File: config.mk
export PLATFORM = ihp-sg13g2
export DESIGN_NAME = apb_accum_sched_flat
export DESIGN_NICKNAME = d
export VERILOG_FILES = /design/src/rtl/apb_accum_pkg.sv /design/src/rtl/apb_accum_sched_if.sv /design/src/rtl/apb_accum_sched_rr_arbiter.sv /design/src/rtl/apb_accum_sched.sv /design/src/flat_wrapper.sv
export SDC_FILE = /design/constraint.sdc
export NUM_CORES = 1
export LEC_CHECK = 0
export BUFFER_PORTS_ARGS = -buffer_cell sg13g2_buf_2
export CAP_MARGIN = 20
export CORE_ASPECT_RATIO = 0.6
export CORE_MARGIN = 35
export CORE_UTILIZATION = 46
export DETAILED_ROUTE_END_ITERATION = 10
export PLACE_DENSITY = 0.88
export SLEW_MARGIN = 15
export SYNTH_ARGS = -nofsm -noshare
export SYNTH_HDL_FRONTEND = slang
export SYNTH_SLANG_ARGS = --single-unit
File: constraint.sdc
create_clock -name PCLK -period 1.1 [get_ports PCLK]
set_input_delay 0.055 -clock PCLK [delete_from_list [all_inputs] [get_ports PCLK]]
set_output_delay 0.055 -clock PCLK [all_outputs]
set_load 0.01 [all_outputs]
File: src/rtl/apb_accum_pkg.sv
`default_nettype none
// apb_accum_pkg -- register map, FSM state and step encodings shared by the scheduler.
// Rev 1.0
package apb_accum_pkg;

  localparam logic [7:0]  ADDR_DATA   = 8'h00;
  localparam logic [7:0]  ADDR_CTRL   = 8'h04;
  localparam logic [7:0]  ADDR_RESULT = 8'h08;
  localparam logic [31:0] CTRL_START  = 32'h1;

  typedef enum logic [1:0] {
    IDLE   = 2'd0,
    SETUP  = 2'd1,
    ACCESS = 2'd2,
    RESP   = 2'd3
  } state_t;

  typedef enum logic [1:0] {
    STEP_DATA = 2'd0,
    STEP_CTRL = 2'd1,
    STEP_RES  = 2'd2
  } step_t;

  function automatic step_t step_next(input step_t s);
    case (s)
      STEP_DATA: return STEP_CTRL;
      default:   return STEP_RES;
    endcase
  endfunction

endpackage
`default_nettype wire

File: src/rtl/apb_accum_sched_if.sv
`default_nettype none
// apb_accum_sched_if -- APB bundle between the scheduler (master) and the accumulator slave.
// Rev 1.0
interface apb_accum_sched_if #(
  parameter int ADDR_W = 8,
  parameter int DATA_W = 32
);

  logic [ADDR_W-1:0] PADDR;
  logic              PSEL;
  logic              PENABLE;
  logic              PWRITE;
  logic [DATA_W-1:0] PWDATA;
  logic [DATA_W-1:0] PRDATA;
  logic              PREADY;
  logic              PSLVERR;

  modport master (
    output PADDR, PSEL, PENABLE, PWRITE, PWDATA,
    input  PRDATA, PREADY, PSLVERR
  );

  modport slave (
    input  PADDR, PSEL, PENABLE, PWRITE, PWDATA,
    output PRDATA, PREADY, PSLVERR
  );

endinterface
`default_nettype wire

File: src/rtl/apb_accum_sched_rr_arbiter.sv
`default_nettype none
// rr_arbiter -- combinational round-robin pick: first set request at or after the pointer.
// Rev 1.0
module rr_arbiter #(
  parameter  int N_REQ = 4,
  localparam int ID_W  = $clog2(N_REQ)
) (
  input  wire [N_REQ-1:0] i_req,
  input  wire [ID_W-1:0]  i_ptr,
  output logic            o_valid,
  output logic [ID_W-1:0] o_id
);

  logic [ID_W:0]   w_sum;
  logic [ID_W-1:0] w_idx;

  // Scan from the farthest offset down so the nearest hit to the pointer wins.
  always_comb begin
    o_valid = 1'b0;
    o_id    = '0;
    w_sum   = '0;
    w_idx   = '0;
    for (int k = N_REQ - 1; k >= 0; k--) begin
      w_sum = {1'b0, i_ptr} + (ID_W+1)'(k);
      if (w_sum >= (ID_W+1)'(N_REQ)) begin
        w_sum = w_sum - (ID_W+1)'(N_REQ);
      end
      w_idx = w_sum[ID_W-1:0];
      if (i_req[w_idx]) begin
        o_valid = 1'b1;
        o_id    = w_idx;
      end
    end
  end

endmodule
`default_nettype wire

File: src/rtl/apb_accum_sched.sv
`default_nettype none
// apb_accum_sched -- shares the APB OR-accumulator among N_REQ requesters (W DATA, W CTRL, R RESULT).
// Rev 1.0
module apb_accum_sched
  import apb_accum_pkg::*;
#(
  parameter  int N_REQ   = 4,
  parameter  int TIMEOUT = 16,
  parameter  int ADDR_W  = 8,
  parameter  int DATA_W  = 32,
  localparam int ID_W    = $clog2(N_REQ)
) (
  input  wire                      PCLK,
  input  wire                      PRESETn,
  input  wire [N_REQ-1:0]          req,
  input  wire [N_REQ*DATA_W-1:0]   req_data,
  output logic [N_REQ-1:0]         done,
  output logic [DATA_W-1:0]        rsp_result,
  output logic                     rsp_err,
  output logic                     busy,
  output logic [ID_W-1:0]          gnt_id,
  apb_accum_sched_if.master        apb
);

  localparam int TMO_W = $clog2(TIMEOUT);

  state_t              r_state;
  state_t              w_state_nxt;
  step_t               r_step;
  logic [DATA_W-1:0]   r_opnd;
  logic [DATA_W-1:0]   r_result;
  logic [DATA_W-1:0]   w_opnd;
  logic [TMO_W-1:0]    r_tmo;
  logic [ID_W-1:0]     r_ptr;
  logic [ID_W-1:0]     r_gnt;
  logic [ID_W-1:0]     w_arb_id;
  logic [N_REQ-1:0]    r_done;
  logic                r_busy;
  logic                r_err;
  logic                w_arb_valid;
  logic                w_finish;
  logic                w_fail;
  logic                w_step_adv;

  rr_arbiter #(
    .N_REQ (N_REQ)
  ) u_arb (
    .i_req   (req),
    .i_ptr   (r_ptr),
    .o_valid (w_arb_valid),
    .o_id    (w_arb_id)
  );

  always_comb begin
    w_opnd = '0;
    for (int i = 0; i < N_REQ; i++) begin
      if (w_arb_id == ID_W'(i)) begin
        w_opnd = req_data[i*DATA_W +: DATA_W];
      end
    end
  end

  always_ff @(posedge PCLK or negedge PRESETn) begin
    if (!PRESETn) begin
      r_state <= IDLE;
    end else begin
      r_state <= w_state_nxt;
    end
  end

  always_comb begin
    w_state_nxt = r_state;
    w_finish    = 1'b0;
    w_fail      = 1'b0;
    w_step_adv  = 1'b0;
    apb.PSEL    = 1'b0;
    apb.PENABLE = 1'b0;
    apb.PWRITE  = 1'b0;
    apb.PADDR   = '0;
    apb.PWDATA  = '0;

    if (r_state == SETUP || r_state == ACCESS) begin
      apb.PSEL = 1'b1;
      case (r_step)
        STEP_DATA: begin
          apb.PADDR  = ADDR_W'(ADDR_DATA);
          apb.PWRITE = 1'b1;
          apb.PWDATA = r_opnd;
        end
        STEP_CTRL: begin
          apb.PADDR  = ADDR_W'(ADDR_CTRL);
          apb.PWRITE = 1'b1;
          apb.PWDATA = DATA_W'(CTRL_START);
        end
        default: begin
          apb.PADDR  = ADDR_W'(ADDR_RESULT);
        end
      endcase
    end

    case (r_state)
      IDLE: begin
        if (w_arb_valid) begin
          w_state_nxt = SETUP;
        end
      end
      SETUP: begin
        w_state_nxt = ACCESS;
      end
      ACCESS: begin
        apb.PENABLE = 1'b1;
        if (apb.PREADY) begin
          if (apb.PSLVERR) begin
            w_finish    = 1'b1;
            w_fail      = 1'b1;
            w_state_nxt = RESP;
          end else if (r_step == STEP_RES) begin
            w_finish    = 1'b1;
            w_state_nxt = RESP;
          end else begin
            w_step_adv  = 1'b1;
            w_state_nxt = SETUP;
          end
        end else if (r_tmo == TMO_W'(TIMEOUT - 1)) begin
          // This stalled cycle is the TIMEOUT-th one; give up on the transfer.
          w_finish    = 1'b1;
          w_fail      = 1'b1;
          w_state_nxt = RESP;
        end
      end
      RESP: begin
        w_state_nxt = IDLE;
      end
      default: begin
        w_state_nxt = IDLE;
      end
    endcase
  end

  always_ff @(posedge PCLK or negedge PRESETn) begin
    if (!PRESETn) begin
      r_step   <= STEP_DATA;
      r_opnd   <= '0;
      r_tmo    <= '0;
      r_ptr    <= '0;
      r_gnt    <= '0;
      r_busy   <= 1'b0;
      r_done   <= '0;
      r_result <= '0;
      r_err    <= 1'b0;
    end else begin
      r_done <= '0;
      case (r_state)
        IDLE: begin
          if (w_arb_valid) begin
            r_opnd <= w_opnd;
            r_gnt  <= w_arb_id;
            r_step <= STEP_DATA;
            r_busy <= 1'b1;
          end
        end
        SETUP: begin
          r_tmo <= '0;
        end
        ACCESS: begin
          if (w_step_adv) begin
            r_step <= step_next(r_step);
          end
          if (!apb.PREADY && !w_finish) begin
            r_tmo <= r_tmo + 1'b1;
          end
          if (w_finish) begin
            r_done[r_gnt] <= 1'b1;
            r_err         <= w_fail;
            r_result      <= w_fail ? '0 : apb.PRDATA;
          end
        end
        RESP: begin
          r_busy <= 1'b0;
          r_ptr  <= (r_gnt == ID_W'(N_REQ - 1)) ? '0 : r_gnt + 1'b1;
        end
        default: begin
          r_busy <= 1'b0;
        end
      endcase
    end
  end

  assign done       = r_done;
  assign rsp_result = r_result;
  assign rsp_err    = r_err;
  assign busy       = r_busy;
  assign gnt_id     = r_gnt;

endmodule
`default_nettype wire

File: src/flat_wrapper.sv
// flat-port wrapper written by rule: the top's interface ports become plain ports
module apb_accum_sched_flat import apb_accum_pkg::*;
#(
  parameter  int N_REQ   = 4,
  parameter  int TIMEOUT = 16,
  parameter  int ADDR_W  = 8,
  parameter  int DATA_W  = 32,
  localparam int ID_W    = $clog2(N_REQ)
)
  (PCLK, PRESETn, req, req_data, done, rsp_result, rsp_err, busy, gnt_id, apb_PADDR, apb_PSEL, apb_PENABLE, apb_PWRITE, apb_PWDATA, apb_PRDATA, apb_PREADY, apb_PSLVERR);
  apb_accum_sched_if #(.ADDR_W(ADDR_W), .DATA_W(DATA_W)) apb_i ();
  input  wire PCLK;
  input  wire PRESETn;
  input  wire [N_REQ-1:0] req;
  input  wire [N_REQ*DATA_W-1:0] req_data;
  output logic [N_REQ-1:0] done;
  output logic [DATA_W-1:0] rsp_result;
  output logic rsp_err;
  output logic busy;
  output logic [ID_W-1:0] gnt_id;
  output wire logic [$bits(apb_i.PADDR)-1:0] apb_PADDR;
  output wire logic [$bits(apb_i.PSEL)-1:0] apb_PSEL;
  output wire logic [$bits(apb_i.PENABLE)-1:0] apb_PENABLE;
  output wire logic [$bits(apb_i.PWRITE)-1:0] apb_PWRITE;
  output wire logic [$bits(apb_i.PWDATA)-1:0] apb_PWDATA;
  input wire logic [$bits(apb_i.PRDATA)-1:0] apb_PRDATA;
  input wire logic [$bits(apb_i.PREADY)-1:0] apb_PREADY;
  input wire logic [$bits(apb_i.PSLVERR)-1:0] apb_PSLVERR;
  assign apb_PADDR = apb_i.PADDR;
  assign apb_PSEL = apb_i.PSEL;
  assign apb_PENABLE = apb_i.PENABLE;
  assign apb_PWRITE = apb_i.PWRITE;
  assign apb_PWDATA = apb_i.PWDATA;
  assign apb_i.PRDATA = apb_PRDATA;
  assign apb_i.PREADY = apb_PREADY;
  assign apb_i.PSLVERR = apb_PSLVERR;
  apb_accum_sched #(.N_REQ(N_REQ), .TIMEOUT(TIMEOUT), .ADDR_W(ADDR_W), .DATA_W(DATA_W)) u_core (.PCLK(PCLK), .PRESETn(PRESETn), .req(req), .req_data(req_data), .done(done), .rsp_result(rsp_result), .rsp_err(rsp_err), .busy(busy), .gnt_id(gnt_id), .apb(apb_i));
endmodule
### Word level (Yosys, flattened, before mapping)

Index checks and enable logic that the tools add are counted.

* reduce and logical (&&, ||, !) cells: 18
* order comparisons: 10
* equal/unequal tests: 14
* multiplexer cells: 64
* $add $sub $neg: 9

Operators with widths (count)
* $mux W32: 6
* $pmux W32 S2: 1
* $mux W2: 17
* $mux W1: 26
* $pmux W4 S2: 2
* $lt A2 B3 Y1 const B: 5
* $eq A2 B2 Y1 const B: 6
* $mux W4: 3
* $reduce_and A2 Y1: 5
* $ge A3 B3 Y1 const B: 3
* $bmux W1 S2: 4
* $mux W8: 1
* $pmux W2 S4: 1
* $sub A2 B1 Y2 const B: 4
* $add A2 B2 Y3 const B: 2
* $eq A2 B1 Y1 const B: 3
* $logic_not A2 Y1: 3
* $reduce_bool A2 Y1: 3
* $add A4 B1 Y4 const B: 1
* $eq A4 B4 Y1 const B: 1
* $ne A2 B2 Y1 const B: 2
* $pmux W2 S2: 1
* $add A2 B1 Y3 const B: 1
* $ge A2 B3 Y1 const B: 1
* other kinds (11): 13

* word-level logic and storage cells: 125
* input port bits: 168
* flip-flop bits (word level): 82

### Longest topological paths before layout

* depth in word-level cells: 14
* depth in mapped cells: 9
* depth with buffers taken out: 6

### Hierarchy

A second synthesis with hierarchy kept.

* cells, all modules: 441
* area total of the unflattened synthesis: 8629.2 µm²

Modules (own cells, without submodules)
* apb_accum_sched: sequential area each 4017.1 µm², cells an instance 429, times used 1, area an instance 8498.6 µm²
* rr_arbiter: sequential area each 0.0 µm², cells an instance 12, times used 1, area an instance 130.6 µm²

### Worst setup path before layout

Ideal clock, no wire load.

* path type: register -> register
* start point: register u_core.r_ptr[1]
* end point: register u_core.r_opnd[10]
* setup time: 119 ps
* period minus slack after synthesis: 1103 ps
* data required time: 981 ps
* slack: -3 ps
* stages on the path, launching flop included: 9
* arrival time: 984 ps
* path through: dfrbpq_1 buf_8 nand2b_1 a21oi_1 nand3b_1 buf_2 buf_4 mux2_1 a21o_1

* cells in the longest elaborated chain, start to end: 14
* elaborated cells between the ends (all ways): 40
* classes of those cells: 7 x add/sub; 4 x order compare; 3 x eq/ne; 24 x mux; 2 x reduce/logical

RTL lines
* start: declaration: RTL line apb_accum_sched.sv:34 `logic [ID_W-1:0] r_ptr;`
* start signal: assignment: RTL line apb_accum_sched.sv:180 `r_ptr <= (r_gnt == ID_W'(N_REQ - 1)) ? '0 : r_gnt + 1'b1;`
* $add A2 B2 Y3: RTL line apb_accum_sched_rr_arbiter.sv:24 `w_sum = {1'b0, i_ptr} + (ID_W+1)'(k);`
* $ge A3 B3 Y1 or $sub A2 B1 Y2 (tied branches): RTL line apb_accum_sched_rr_arbiter.sv:25, apb_accum_sched_rr_arbiter.sv:26
* $mux W2: RTL line apb_accum_sched_rr_arbiter.sv:25 `if (w_sum >= (ID_W+1)'(N_REQ)) begin`
* $bmux W1 S2: RTL line apb_accum_sched_rr_arbiter.sv:29 `if (i_req[w_idx]) begin`
* $mux W1 (implied by the code): RTL line apb_accum_sched_rr_arbiter.sv:29
* $mux W2 (4 in a row): RTL line apb_accum_sched_rr_arbiter.sv:29
* $logic_not A2 Y1: RTL line apb_accum_sched.sv:57 `if (w_arb_id == ID_W'(i)) begin`
* $mux W32 (4 in a row): RTL line apb_accum_sched.sv:57
* end signal: assignment: RTL line apb_accum_sched.sv:156 `r_opnd <= w_opnd;`
* end: declaration: RTL line apb_accum_sched.sv:30 `logic [DATA_W-1:0] r_opnd;`

Parallel ways exist; a longest one is shown, timed or not. The select of a mux whose other input is x is not followed.
A chain may end at the register's enable or synchronous reset.

### Worst setup path after layout

* start point: register u_core.r_state[0]
* end point: output port apb_PWDATA[4]

* cells in the longest elaborated chain, start to end: 3
* elaborated cells between the ends (all ways): 4
* classes of those cells: 2 x eq/ne; 1 x mux; 1 x reduce/logical

RTL lines
* start: declaration: RTL line apb_accum_sched.sv:27 `state_t r_state;`
* start signal: assignment: RTL line apb_accum_sched.sv:67 `r_state <= w_state_nxt;`
* $eq A2 B1 Y1 or $eq A2 B2 Y1 (tied branches): RTL line apb_accum_sched.sv:82 `if (r_state == SETUP || r_state == ACCESS) begin`
* $logic_or A1 B1 Y1 (*): RTL line apb_accum_sched.sv:82
* $mux W32 (*): RTL line apb_accum_sched.sv:82
* end: declaration: RTL line flat_wrapper.sv:25 `output wire logic [$bits(apb_i.PWDATA)-1:0] apb_PWDATA;`

Every way passes the cells marked *; elsewhere a longest branch is shown, timed or not.

==> flow_summary.toml <==
[outcome]
status = "finished with violations"
violations = "fanout limit, setup timing"

[setup_path]
regToRegStartpoint = "u_core.r_state[0]$_DFFE_PN0P_"
worst-endpoint-arrival_ns = 1.19
worst_ep_required_time_ns = 1.04
reg2reg_depth = 9
cp-start-kind = "register"
crit_fanout = 7
critical_path.startpoint = "u_core.r_state[0]$_DFFE_PN0P_"
end_kind = "primary output"
crit_type = "register to primary output"

[sta]
finalSetupTns_ns = -8.82
setup_ws_ns = -0.148
drv_fanout = 1
hold_ws_ns = 0.0195
finalMaxSlewViolations = 0
finalWorstPathRequiredPeriod_ns = 1.25
hold_viol = 0
max_freq_mhz = 801
skew_ns = 0.00543
setup_viol = 102
rsz0062_at_grt = "true"
worst_pin_slew_ns = 0.234
period_share_pct = 113
slew_headroom_pct = 90.7

[finish]
fin_util_pct = 76.2
antenna_cells = 0
fin_nets = 1213
syn2layout_area_growth_pct = 56.0
drive_above_1_share_pct = 39.8

[routing]
drt_iter0_markers = 379
metal4RoutedLength_um = 1200
antenna_left = 0
vias = 6128
wl_metal3_um = 15300
wl_metal2_um = 18500
wl_um = 35000
drc_errors = 0
drtPass1Iterations = 4
wire_per_inst_um = 33.2
vias_per_cell = 5.80

[synthesis]
yosysSeqAreaShare_pct = 41.5
synth_area_um2 = 9680
synth_top_area_share_pct = 41.5
synthTopCellsByCount = "nand2_1 (106), dfrbpq_1 (82), nor2_1 (82), a21oi_1 (59), o21ai_1 (47)"
avgSynthCellArea_um2 = 14.8
synth_area_leader_cell = "dfrbpq_1"
syn-instance-count = 653
synth_seq_cells = 82
yosysWarningCount = 1
synth.distinct_cells = 34
ys.flop_type = "dfrbpq_1"
ys_top_cells_by_area = "dfrbpq_1 (41%), nand2_1 (7.9%), nor2_1 (6.1%)"
synth_most_common_cell = "nand2_1"

[global_route]
antenna_found_initial = 0
grt_pass1_wl_um = 49100
gr-total-overflow = 0
grt_max_degree = 17
gr-usage-all-layers_pct = 9.38
grt_pass1_vias = 6389

[clock_network]
cts.reportedPaths.clkPinSlew_ns = 0.03
clk_latency_ns = 0.30
cts_made_buffers = 17
cts_max_level = 4
cts_tree = "built"
cts-root-buf = "buf_8"
cts.sinks = 82
clk_path_buf_depth = 2

[power_and_ir_drop]
power_density_nw_per_um2 = 1270
ir_drop_mv = 45.4
leakage_nw = 454
swShare_pct = 31.9
p_seq_share_pct = 33.8
fin_total_pwr_mw = 19.2
power_switching_mw = 6.13
intPower_mw = 13.1
p_comb_share_pct = 49.2
power_frac_clock_pct = 17.0

[floorplan]
start_util_pct = 48.9
boundaryPins = 251
num_rows = 28
taps = 0
die_h_um = 182
core_um2 = 19800
die-area_um2 = 46900
dieWidth_um = 257

[worst_hold_path]
min_path_cells = 4
min_path_type = "input port to register"
hp-start = "req_data[8]"

[placement]
post-dp-hpwl_um = 27000
portBuffers = 244
routabilityCongestion = 0.622

[run]
max_cap_viol_count = 0
layout by cell type, fill, tap and decap left out, types with 2 or more instances in the layout:
cell,instances
buf_2,268
nand2_1,92
dfrbpq_1,77
buf_1,63
a21oi_1,59
nor2_1,58
o21ai_1,47
buf_8,41
dlygate4sd3_1,40
a21o_1,35
and2_1,34
mux2_1,32
buf_16,28
nand2b_1,27
inv_1,26
nor2_2,24
a21oi_2,20
nand2_2,14
a221oi_1,14
nor2b_1,6
tielo,6
or2_1,5
nor3_2,5
buf_4,5
dfrbpq_2,5
nand3_1,4
nand2b_2,3
and2_2,2
nor2b_2,2
nand3b_1,2
nor3_1,2
a22oi_1,2
nor4_1,2
worst max-delay path: stages, from the launching register on:
cell,delay (ns)
dfrbpq_2,0.20
nand2b_2,0.12
and2_2,0.10
nor2_2,0.09
buf_8,0.12
buf_8,0.09
and2_1,0.08
buf_2,0.10
state kept, by name, indices dropped and copies added (netlist names):
name               cells
u_core.busy            1
u_core.r_state         2
u_core.done            4
u_core.r_step          2
u_core.rsp_err         1
u_core.r_tmo           4
u_core.rsp_result     32
u_core.r_ptr           2
u_core.r_opnd         32
u_core.gnt_id          2
layout make-up:
| cell class | instances | area [um^2] |
|---|---|---|
| clock inverters | 14 | 76.2 |
| tie cells | 6 | 43.5 |
| flip-flops and latches | 82 | 4030 |
| repair buffers | 428 | 5100 |
| multi-input cells | 497 | 5020 |
| inverters | 13 | 83.5 |
| fillers | 844 | 4710 |
| clock buffers | 17 | 749 |
layer usage:
| layer | vias up | part of all wire (%) | GRT usage, % |
|---|---|---|---|
| Metal1 | 3033 | - | - |
| Metal2 | 2895 | 53 | 22.8 |
| Metal3 | 198 | 44 | 15.1 |
| Metal4 | 2 | 3.4 | 0.272 |
| Metal5 | - | 0.26 | 0.0884 |
cell families (layout without fill, tap and decap cells):
kind of cell	Yosys count	count (layout)	synth area share (%)
and+or+nand+nor	286	286	23.8
AOI/OAI and AO/OA	177	177	19.8
DFF	82	82	41.5
buffers and inverters	73	472	8.45
muxes	32	32	6.00
xor gates and xnor gates	2	2	0.300
other	1	6	0.0750
power by group through the flow:
stage / combinational [mW] / clock, mW / sequential (mW)
after detailed placement: 7.73 / 0 / 6.44
after global routing: 10.2 / 3.40 / 6.59
after floorplan: 4.36 / 0 / 6.43
final: 9.46 / 3.26 / 6.50
after global placement: 7.51 / 0 / 6.40
after CTS: 8.78 / 3.28 / 6.44
metrics by stage:
stage / cell area (um^2) / setup slack [ns] / instances
floorplan: 9720 / -0.00279 / 658
global placement: 12500 / -0.0625 / 956
detailed placement: 12500 / -0.137 / 956
CTS: 14500 / -0.135 / 1053
global route: 15100 / -0.224 / 1057
finish: 15100 / -0.148 / 1057
final timing paths:
path / end / slack [ns]
setup / recovery: apb_PWDATA[4] / -0.15
hold / removal: u_core.r_opnd[8]$_DFFE_PN0P_ / 0.02
setup reg to reg: u_core.rsp_result[28]$_DFFE_PN0P_ / -0.13
hold reg to reg: u_core.rsp_result[20]$_DFFE_PN0P_ / 0.28
max in group asynchronous: u_core.r_opnd[22]$_DFFE_PN0P_ / 0.33
min in group asynchronous: u_core.rsp_result[21]$_DFFE_PN0P_ / 0.37
repair_timing:
| action | CTS | global route |
|---|---|---|
| pin swaps | 59 | 44 |
| hold buffers | 40 | 0 |
| cloned | 0 | 0 |
| hold endpoints to repair | 40 | 0 |
| gates resized for setup | 73 | 57 |
| setup endpoints to repair | 101 | 104 |
| setup buffers | 26 | 5 |
Power figures use the tool's default switching activity.
